**config.mk**
```make
export PLATFORM = ihp-sg13g2
export DESIGN_NAME = if_fetch_stage
export DESIGN_NICKNAME = d
export VERILOG_FILES = /design/src/rtl/mips_pkg.sv /design/src/rtl/if_id_register.sv /design/src/rtl/if_fetch_stage.sv
export SDC_FILE = /design/constraint.sdc
export NUM_CORES = 1
export LEC_CHECK = 0
export CAP_MARGIN = 10
export CORE_MARGIN = 20
export CORE_UTILIZATION = 60
export DETAILED_ROUTE_END_ITERATION = 8
export DONT_BUFFER_PORTS = 1
export PLACE_DENSITY = 0.79
export SYNTH_ARGS = -nofsm -noshare
export SYNTH_HDL_FRONTEND = slang
export SYNTH_HIERARCHICAL = 1
export SYNTH_SLANG_ARGS = --single-unit
```
**constraint.sdc**
```tcl
create_clock -name clk -period 3.6 [get_ports clk]
set_input_delay 0.9 -clock clk [delete_from_list [all_inputs] [get_ports clk]]
set_output_delay 0.9 -clock clk [all_outputs]
set_load 0.01 [all_outputs]
```
**src/rtl/mips_pkg.sv**
```systemverilog
// Shared MIPS core definitions: datapath width, reset PC, NOP encoding,
// instruction field positions and fetch-stage state encoding.
package mips_pkg;

    localparam int unsigned DATA_WIDTH   = 32;
    localparam int unsigned OPCODE_MSB   = 31;
    localparam int unsigned OPCODE_LSB   = 26;
    localparam int unsigned OPCODE_W     = OPCODE_MSB - OPCODE_LSB + 1;
    localparam int unsigned JUMP_INDEX_W = 26;
    localparam int unsigned PC_UPPER_W   = 4;

    localparam logic [DATA_WIDTH-1:0] PC_RESET = 32'h0040_0000;
    localparam logic [DATA_WIDTH-1:0] NOP      = 32'h0000_0000;

    typedef enum logic [1:0] {
        FETCH = 2'd0,
        HOLD  = 2'd1,
        DROP  = 2'd2
    } fetchStateT;

    // J-type target: upper PC bits of the delay-slot address, word index, byte offset zero.
    function automatic logic [DATA_WIDTH-1:0] jumpTarget(
        input logic [PC_UPPER_W-1:0]   pcUpper,
        input logic [JUMP_INDEX_W-1:0] index
    );
        return {pcUpper, index, 2'b00};
    endfunction

endpackage

```
**src/rtl/if_id_register.sv**
```systemverilog
// IF/ID pipeline register: instruction, its PC+4 and a valid flag.
// Flush has priority over load; hold when neither is asserted.
import mips_pkg::*;

module if_id_register #(
    parameter logic [DATA_WIDTH-1:0] NOP_INSTR = NOP
) (
    input  logic                  clk,
    input  logic                  reset,
    input  logic                  load,
    input  logic                  flush,
    input  logic [DATA_WIDTH-1:0] nextInstr,
    input  logic [DATA_WIDTH-1:0] nextPcPlus4,
    output logic [DATA_WIDTH-1:0] instr,
    output logic [DATA_WIDTH-1:0] pcPlus4,
    output logic                  valid
);

    // Pipeline register with bubble injection on flush.
    always_ff @(posedge clk or negedge reset) begin
        if (!reset) begin
            instr   <= NOP_INSTR;
            pcPlus4 <= '0;
            valid   <= 1'b0;
        end else if (flush) begin
            instr   <= NOP_INSTR;
            pcPlus4 <= '0;
            valid   <= 1'b0;
        end else if (load) begin
            instr   <= nextInstr;
            pcPlus4 <= nextPcPlus4;
            valid   <= 1'b1;
        end
    end

endmodule

```
**src/rtl/if_fetch_stage.sv**
```systemverilog
// Instruction fetch stage: owns the PC, runs the imem req/ready handshake,
// absorbs wait states and stalls via a one-entry skid, redirects on jump or
// taken branch, and feeds the IF/ID register.
import mips_pkg::*;

module if_fetch_stage #(
    parameter logic [DATA_WIDTH-1:0] PC_RESET = mips_pkg::PC_RESET,
    parameter logic [DATA_WIDTH-1:0] NOP      = mips_pkg::NOP
) (
    input  logic                  clk,
    input  logic                  reset,
    output logic                  imem_req,
    output logic [DATA_WIDTH-1:0] imem_addr,
    input  logic                  imem_ready,
    input  logic [DATA_WIDTH-1:0] imem_rdata,
    input  logic                  stall,
    input  logic                  jump,
    input  logic                  branch_taken,
    input  logic [DATA_WIDTH-1:0] branch_target,
    output logic [DATA_WIDTH-1:0] if_id_instr,
    output logic [DATA_WIDTH-1:0] if_id_pc_plus4,
    output logic                  if_id_valid,
    output logic [OPCODE_W-1:0]   opcode
);

    fetchStateT            state;
    logic [DATA_WIDTH-1:0] pc;
    logic [DATA_WIDTH-1:0] pcPlus4;
    logic [DATA_WIDTH-1:0] dropAddr;
    logic [DATA_WIDTH-1:0] skidInstr;
    logic [DATA_WIDTH-1:0] skidPcPlus4;

    logic                  redirect;
    logic [DATA_WIDTH-1:0] redirectTarget;

    logic                  ifIdLoad;
    logic                  ifIdFlush;
    logic [DATA_WIDTH-1:0] ifIdNextInstr;
    logic [DATA_WIDTH-1:0] ifIdNextPcPlus4;

    assign pcPlus4  = pc + DATA_WIDTH'(4);
    assign redirect = jump | branch_taken;

    // Jump has priority over a simultaneously taken branch.
    assign redirectTarget = jump
        ? jumpTarget(if_id_pc_plus4[DATA_WIDTH-1 -: PC_UPPER_W], if_id_instr[JUMP_INDEX_W-1:0])
        : branch_target;

    // Request is idle only while the skid is full; forced low while in reset.
    assign imem_req  = reset && (state != HOLD);
    // A dropped request keeps its original address until memory answers.
    assign imem_addr = (state == DROP) ? dropAddr : pc;
    assign opcode    = if_id_instr[OPCODE_MSB:OPCODE_LSB];

    // IF/ID control: redirect flushes, otherwise load from memory or skid.
    always_comb begin
        ifIdLoad        = 1'b0;
        ifIdFlush       = 1'b0;
        ifIdNextInstr   = imem_rdata;
        ifIdNextPcPlus4 = pcPlus4;
        if (redirect) begin
            ifIdFlush = 1'b1;
        end else begin
            case (state)
                FETCH: begin
                    if (!stall) begin
                        if (imem_ready) begin
                            ifIdLoad = 1'b1;
                        end else begin
                            ifIdFlush = 1'b1;
                        end
                    end
                end
                HOLD: begin
                    if (!stall) begin
                        ifIdLoad        = 1'b1;
                        ifIdNextInstr   = skidInstr;
                        ifIdNextPcPlus4 = skidPcPlus4;
                    end
                end
                DROP: begin
                end
                default: begin
                end
            endcase
        end
    end

    // Fetch FSM with PC, skid entry and dropped-request address.
    always_ff @(posedge clk or negedge reset) begin
        if (!reset) begin
            state       <= FETCH;
            pc          <= PC_RESET;
            dropAddr    <= PC_RESET;
            skidInstr   <= NOP;
            skidPcPlus4 <= '0;
        end else begin
            case (state)
                FETCH: begin
                    if (redirect) begin
                        pc <= redirectTarget;
                        if (!imem_ready) begin
                            dropAddr <= pc;
                            state    <= DROP;
                        end
                    end else if (imem_ready) begin
                        pc <= pcPlus4;
                        if (stall) begin
                            skidInstr   <= imem_rdata;
                            skidPcPlus4 <= pcPlus4;
                            state       <= HOLD;
                        end
                    end
                end
                HOLD: begin
                    if (redirect) begin
                        pc    <= redirectTarget;
                        state <= FETCH;
                    end else if (!stall) begin
                        state <= FETCH;
                    end
                end
                DROP: begin
                    if (redirect) begin
                        pc <= redirectTarget;
                    end
                    if (imem_ready) begin
                        state <= FETCH;
                    end
                end
                default: begin
                    state <= FETCH;
                end
            endcase
        end
    end

    if_id_register #(
        .NOP_INSTR (NOP)
    ) u_if_id_register (
        .clk         (clk),
        .reset       (reset),
        .load        (ifIdLoad),
        .flush       (ifIdFlush),
        .nextInstr   (ifIdNextInstr),
        .nextPcPlus4 (ifIdNextPcPlus4),
        .instr       (if_id_instr),
        .pcPlus4     (if_id_pc_plus4),
        .valid       (if_id_valid)
    );

endmodule

```
==> impl_metrics.csv, run 1 <==
group,metric,value,unit
route,antenna_violating_nets_post_route,0,
route,amount_of_wire_on_metal4_after_detailed_routing,1140,um
route,metal3_wirelength,18800,um
setup_path,r2r_end,"u_if_id_register/pcPlus4[27]",
yosys,ranking_of_synthesized_cells_by_area,"dfrbpq_1 49%, mux2_1 14%, nand2_1 5.0%",
clock_network,cts_resized,0,
global_routing,antenna_found_initial,0,
clock_network,cts_buffer_depth,3,
run_status,violations_in_the_final_reports,"max-fanout violations",
placement,port_buffers,0,
yosys,netlist.top_cell.by_area,"dfrbpq_1",
floorplan,die_width,221,um
power_and_ir_drop,power_frac_seq,58.4,%
timing,timing.final.hold_violations,0,
clock_network,cts.hold.buffers_added,0,
timing,fanout_violations,1,
yosys,ys_seq_area_share,48.8,%
timing,fin_crit,2.59,ns
route,drt-wirelength-per-cell,35.4,um
job,drv_cap,0,
power_and_ir_drop,p_per_area,293,nW/um^2
timing,fmaxAchievable,0.386,GHz
route,number_of_remaining_drc_errors,0,
placement,placed_cells_incl_taps,1050,
floorplan,initial_core_util,61.2,%
yosys,synth.avg_cell_area,18.4,um^2
clock_network,clkSinkCount,195,
route,detail_route.first_pass.iterations,4,
setup_path,reg2reg_depth,9,
yosys,yosys_register_bits,195,
setup_path,worst_ep_arrival_time,1.69,ns
power_and_ir_drop,power.static_leakage,0.869,uW
clock_network,cts_tree,"done",
timing,grt_setup_unrepaired,"no",
setup_path,worstSetupStartpointType,"register",
power_and_ir_drop,cell_internal_pwr,4910,uW
run_status,run_status,"complete, but fails checks",
layout,multi_input_area,8470,um^2
timing,maxSlewViolCount,0,
global_routing,overflow,0,
setup_path,timing.setup.critical_path_class,"reg -> out",
route,routed-via-count,7753,
yosys,most_used_flip_flop_cell_after_synthesis,"dfrbpq_1",
timing,timing.max_slew.rel_slack,79.4,%
setup_path,worstSetupEndpointType,"output pin",
setup_path,crit_fanout,8,
layout,register_area,9550,um^2
global_routing,global_route.usage.total,10.7,%
floorplan,floorplan.io_pins,174,
global_routing,first_global_vias,8120,
layout,number_of_cells_in_the_finished_layout_apart_from_fillers,1102,
yosys,synthDominantCellAreaShare,48.8,%
global_routing,grt_start_max_net_pins,197,
layout,num-fill-cells,1496,
setup_path,endpoint,"imem_addr[23]",
route,wirelength,39000,um
timing,final.setup.tns,0,ns
setup_path,reg2reg_slack,1.61,ns
floorplan,die_y,221,um
layout,drive_gt1_share,9.98,%
clock_network,cts-htree-levels,5,
yosys,syn_inst,1065,
timing,setup_viol_count_final,0,
layout,final_cell_area_excluding_filler_cells,20300,um^2
setup_path,critPathRequiredTime,2.70,ns
power_and_ir_drop,total_switching_power,1050,uW
clock_network,clk_pin_slew,0.03,ns
placement,dp.final_hpwl,29800,um
setup_path,crit_start,"state[1]",
route,wl_metal2,19000,um
route,vias_per_cell,7.04,
placement,place_congestion,0.609,
clock_network,clock-root-buffer,"buf_8",
floorplan,dieArea,48700,um^2
clock_network,cts_inserted_buffers,49,
power_and_ir_drop,combPwrFrac,8.3,%
yosys,yosysUniqueCellTypes,35,
placement,dpl_cell_area,18800,um^2
route,topRoutingLayerUsed,"Metal5",
worst_hold_path,holdCritPathClass,"reg -> reg",
floorplan,core.rowCount,47,
power_and_ir_drop,ir_drop,7340,uV
power_and_ir_drop,power_frac_clock,33.2,%
timing,final_critical_path_setup_slack,1.01,ns
setup_path,critical_path.reg2reg.startpoint,"pc[4]",
layout,layout_area_growth_over_synthesis,3.94,%
timing,min_period_over_period,72.0,%
clock_network,clk-insertion-delay-late,0.38,ns
placement,post_placement_setup_slack,1.12,ns
yosys,synthesis.yosys.warnings,4,
layout,count_of_antenna_diodes_in_the_layout,0,
layout,layout.nets,1171,
clock_network,cts_setup_buffers,0,
power_and_ir_drop,sw_ratio,17.6,%
timing,finClkSkew,0.00556,ns
global_routing,first_pass_grt_wire_length,58900,um
yosys,post_synth_instance_area,19600,um^2
route,detailedRoute.firstIterationViolations,511,
yosys,syn-num-nets,1135,
timing,worst_pin_slew,0.517,ns
floorplan,number_of_tapcells,0,
floorplan,coreArea,32000,um^2
-- synthesized netlist by cell type (19+ instances only) --
cell type,instances
a21oi_1,63
buf_2,22
dfrbpq_1,195
nand3_1,19
buf_1,53
xnor2_1,26
o21ai_1,73
a21oi_2,45
nand2_1,134
inv_1,19
mux2_1,153
nor2_1,36
nand2b_1,77
buf_8,19
-- kinds of logic (layout without fill, tap and decap cells) --
group | Yosys count | count (layout) | share of synthesized area (%)
xor+xnor | 29 | 29 | 2.15
compound gates | 212 | 212 | 11.6
flops | 195 | 195 | 48.8
simple gates | 345 | 345 | 15.1
mux | 155 | 155 | 14.4
buf+inv | 129 | 166 | 7.94
-- worst min path at each step --
stage	startpoint	to	cells after the start
after floorplan	dropAddr[12]	dropAddr[12]	2
after global placement	dropAddr[18]	dropAddr[18]	2
after detailed placement	dropAddr[20]	dropAddr[20]	2
after CTS	dropAddr[24]	dropAddr[24]	2
after global routing	dropAddr[15]	dropAddr[15]	2
final	dropAddr[24]	dropAddr[24]	2
-- layer usage --
metal | GRT usage, % | vias up
Metal3 | 18.1 | 170
Metal5 | 0 | -
Metal2 | 25.0 | 3706
Metal4 | 0.237 | 4
Metal1 | - | 3873
-- critical path, cell delays in order, from the launching register on --
cell and delay [ns]:
dfrbpq_1 0.26, nor2b_1 0.28, buf_2 0.19, buf_1 0.20, buf_1 0.21, nand2_1 0.08, o21ai_1 0.09
-- through the flow --
stage	utilization [%]	power, uW	hold WS [ns]
after floorplan	-	3900	0.263
after global placement	58.9	3970	0.271
after detailed placement	58.9	4000	0.277
after CTS	63.6	5970	0.285
after global routing	63.6	6130	0.294
final	63.6	5960	0.285
-- registers in the layout, summed over array words and instances (netlist names) --
| register | cells |
|---|---|
| dropAddr | 32 |
| u_if_id_register/valid | 1 |
| pc | 32 |
| skidPcPlus4 | 32 |
| state | 2 |
| u_if_id_register/instr | 32 |
| u_if_id_register/pcPlus4 | 32 |
| skidInstr | 32 |
-- area by class of cell --
type	instances	share of cell area (%)
timing repair buffer	95	3.44
inverter	19	0.508
clock buffer	49	7.39
multi-input combinational	741	41.6
sequential	195	47.0
clock inverter	3	0.0803
-- layout by cell type (no fill, tap or decap), types with 7 or more instances in the layout --
cell	synthesis	final
o21ai_1	73	73
nand3_1	19	19
xnor2_1	26	26
a22oi_1	15	15
nor3_1	11	11
a21oi_2	45	45
nand2_1	134	134
inv_1	19	22
a21o_1	10	10
nand2b_1	77	77
buf_1	53	89
dfrbpq_1	195	195
nor2b_1	16	16
buf_16	6	16
and2_1	7	7
nor2_1	36	36
nand4_1	12	12
nor4_1	9	9
a21oi_1	63	63
buf_8	19	33
mux2_1	153	153
-- power groups by stage --
stage / registers [uW] / logic, uW / clock network (uW)
floorplan: 3440 / 459 / 0
global placement: 3500 / 479 / 0
detailed placement: 3500 / 494 / 0
CTS: 3480 / 496 / 1990
global route: 3510 / 546 / 2080
finish: 3480 / 495 / 1980
No activity file was read; power rests on OpenSTA's default activity.
==> inputs of run 2 (changes only) <==
clock period = 2.4 ns   (was 3.6 ns; I/O delays follow)
==> impl_metrics.csv, run 2 (synthesized netlist as in run 1, its figures left out) <==
group,metric,value,unit
setup_path,r2r_end,"u_if_id_register/pcPlus4[20]",
placement,port_buffers,0,
setup_path,cp.buffers_inverters,2,
layout,count_of_antenna_diodes_in_the_layout,0,
worst_hold_path,holdCritPathClass,"reg -> reg",
route,number_of_remaining_drc_errors,0,
timing,fmaxAchievable,0.459,GHz
route,antenna_violating_nets_post_route,0,
setup_path,critical_path.reg2reg.startpoint,"pc[5]",
route,routed-via-count,7860,
worst_hold_path,timing.hold.worst_path_depth,2,
global_routing,overflow,0,
route,vias_per_cell,7.04,
clock_network,cts_resized,0,
floorplan,floorplan.io_pins,174,
timing,timing.max_slew.rel_slack,82.4,%
worst_hold_path,worst_hold_path_ep,"dropAddr[19]",
setup_path,worstSetupEndpointType,"output pin",
placement,place_congestion,0.606,
floorplan,dieArea,48700,um^2
setup_path,reg2reg_slack,0.54,ns
clock_network,clock-root-buffer,"buf_8",
power_and_ir_drop,report.power.total,8980,uW
floorplan,die_y,221,um
setup_path,crit_chain,"nor2b_1 -> buf_8 -> buf_1 -> nand2_1 -> o21ai_1",
clock_network,cts-htree-levels,5,
timing,maxSlewViolCount,0,
job,drv_cap,0,
timing,fanout_violations,1,
setup_path,timing.critical_path.slowest_cell_delay,0.42,ns
layout,layout.nets,1185,
setup_path,timing.setup.critical_path_class,"reg -> out",
global_routing,antenna_found_initial,0,
timing,finClkSkew,0.0123,ns
layout,drive_gt1_share,10.8,%
power_and_ir_drop,power_frac_clock,33.3,%
timing,min_period_over_period,90.7,%
global_routing,first_pass_grt_wire_length,59500,um
power_and_ir_drop,power.static_leakage,0.857,uW
setup_path,worst_ep_arrival_time,1.58,ns
floorplan,initial_core_util,61.2,%
route,drt-wirelength-per-cell,35.4,um
floorplan,die_width,221,um
global_routing,grt_start_max_net_pins,197,
timing,fin_crit,2.18,ns
floorplan,core.rowCount,47,
power_and_ir_drop,ir_drop,8850,uV
route,wirelength,39500,um
clock_network,clkSinkCount,195,
run_status,run_status,"complete, but fails checks",
power_and_ir_drop,total_switching_power,1600,uW
global_routing,global_route.usage.total,10.8,%
clock_network,cts.hold.buffers_added,0,
setup_path,cell_with_the_largest_stage_delay_on_the_worst_path,"nor2b_1",
timing,timing.final.hold_violations,0,
timing,setup_viol_count_final,0,
setup_path,crit_start,"state[1]",
power_and_ir_drop,p_per_area,438,nW/um^2
clock_network,cts_buffer_depth,3,
worst_hold_path,timing.hold.worst.start,"dropAddr[19]",
power_and_ir_drop,sw_ratio,17.8,%
clock_network,cts_tree,"done",
floorplan,coreArea,32000,um^2
power_and_ir_drop,cell_internal_pwr,7380,uW
layout,mostFrequentLayoutCells,"195 x dfrbpq_1, 153 x mux2_1, 134 x nand2_1",
route,detail_route.first_pass.iterations,5,
setup_path,reg2reg_depth,8,
clock_network,clk_pin_slew,0.03,ns
setup_path,crit_fanout,8,
clock_network,clk-insertion-delay-late,0.38,ns
timing,grt_setup_unrepaired,"no",
timing,worst_pin_slew,0.441,ns
run_status,violations_in_the_final_reports,"max-fanout violations",
layout,mostFrequentLayoutCell,"dfrbpq_1",
clock_network,cts_inserted_buffers,49,
floorplan,number_of_tapcells,0,
clock_network,cts_setup_buffers,0,
setup_path,critPathRequiredTime,1.80,ns
placement,dp.final_hpwl,29900,um
power_and_ir_drop,combPwrFrac,8.5,%
setup_path,critical-path-top-delay-family,"simple AND/OR/NAND/NOR gates",
global_routing,first_global_vias,8156,
setup_path,worstSetupStartpointType,"register",
timing,final.setup.tns,0,ns
route,detailedRoute.firstIterationViolations,504,
layout,layout_area_growth_over_synthesis,4.76,%
power_and_ir_drop,power_frac_seq,58.2,%
run 2: cell count changes in the layout (fill, tap and decap cells not counted):
cell   delta
buf_2     +6
buf_4     +2
buf_8     +2
buf_1     +4
run 2: worst reg2reg max path, stage delays in order (launching register included):
cell and delay [ns]:
dfrbpq_1 0.27, and4_1 0.31, and4_2 0.25, buf_1 0.17, nand3_1 0.23, xnor2_1 0.21
mux2_1 0.15, nand2_1 0.07, a21oi_2 0.06
run 2: worst max path at each step:
stage,endpoint,slack (ns),cells past startpoint
final,imem_addr[20],0.22,5
after floorplan,u_if_id_register/instr[22],0.62,7
after global placement,u_if_id_register/pcPlus4[15],0.53,7
after global routing,imem_addr[20],0.03,5
after CTS,imem_addr[20],0.17,5
after detailed placement,u_if_id_register/instr[9],0.51,7
run 2: cell type report:
class / instances / area, um^2
multi-input combinational: 741 / 8470
timing repair buffer: 109 / 860
sequential: 195 / 9550
clock buffer: 49 / 1500
inverter: 19 / 103
clock inverter: 3 / 16.3
fill: 1500 / 11500
run 2: per-layer routing:
layer | up-vias | routed length [um] | global-route usage, %
Metal1 | 3892 | - | -
Metal2 | 3695 | 19400 | 25.4
Metal4 | 15 | 1380 | 0.201
Metal3 | 258 | 18600 | 18.2
Metal5 | - | 179 | 0.0933
run 2: power by group through the flow:
stage | Clock, uW | Combinational [uW] | Sequential [uW]
global placement | 0 | 734 | 5240
CTS | 3000 | 760 | 5220
detailed placement | 0 | 756 | 5260
global route | 3140 | 836 | 5260
floorplan | 0 | 689 | 5160
finish | 2990 | 759 | 5230
run 2: stage by stage:
step	instances	setup WS [ns]	cell area (um^2)	utilization [%]	hold slack, ns
after global routing	1116	0.0294	20500	64.1	0.281
after floorplan	1065	0.621	19600	-	0.263
after detailed placement	1064	0.506	19000	59.4	0.276
after global placement	1064	0.534	19000	59.4	0.271
after CTS	1116	0.173	20500	64.1	0.284
final	1116	0.223	20500	64.1	0.284
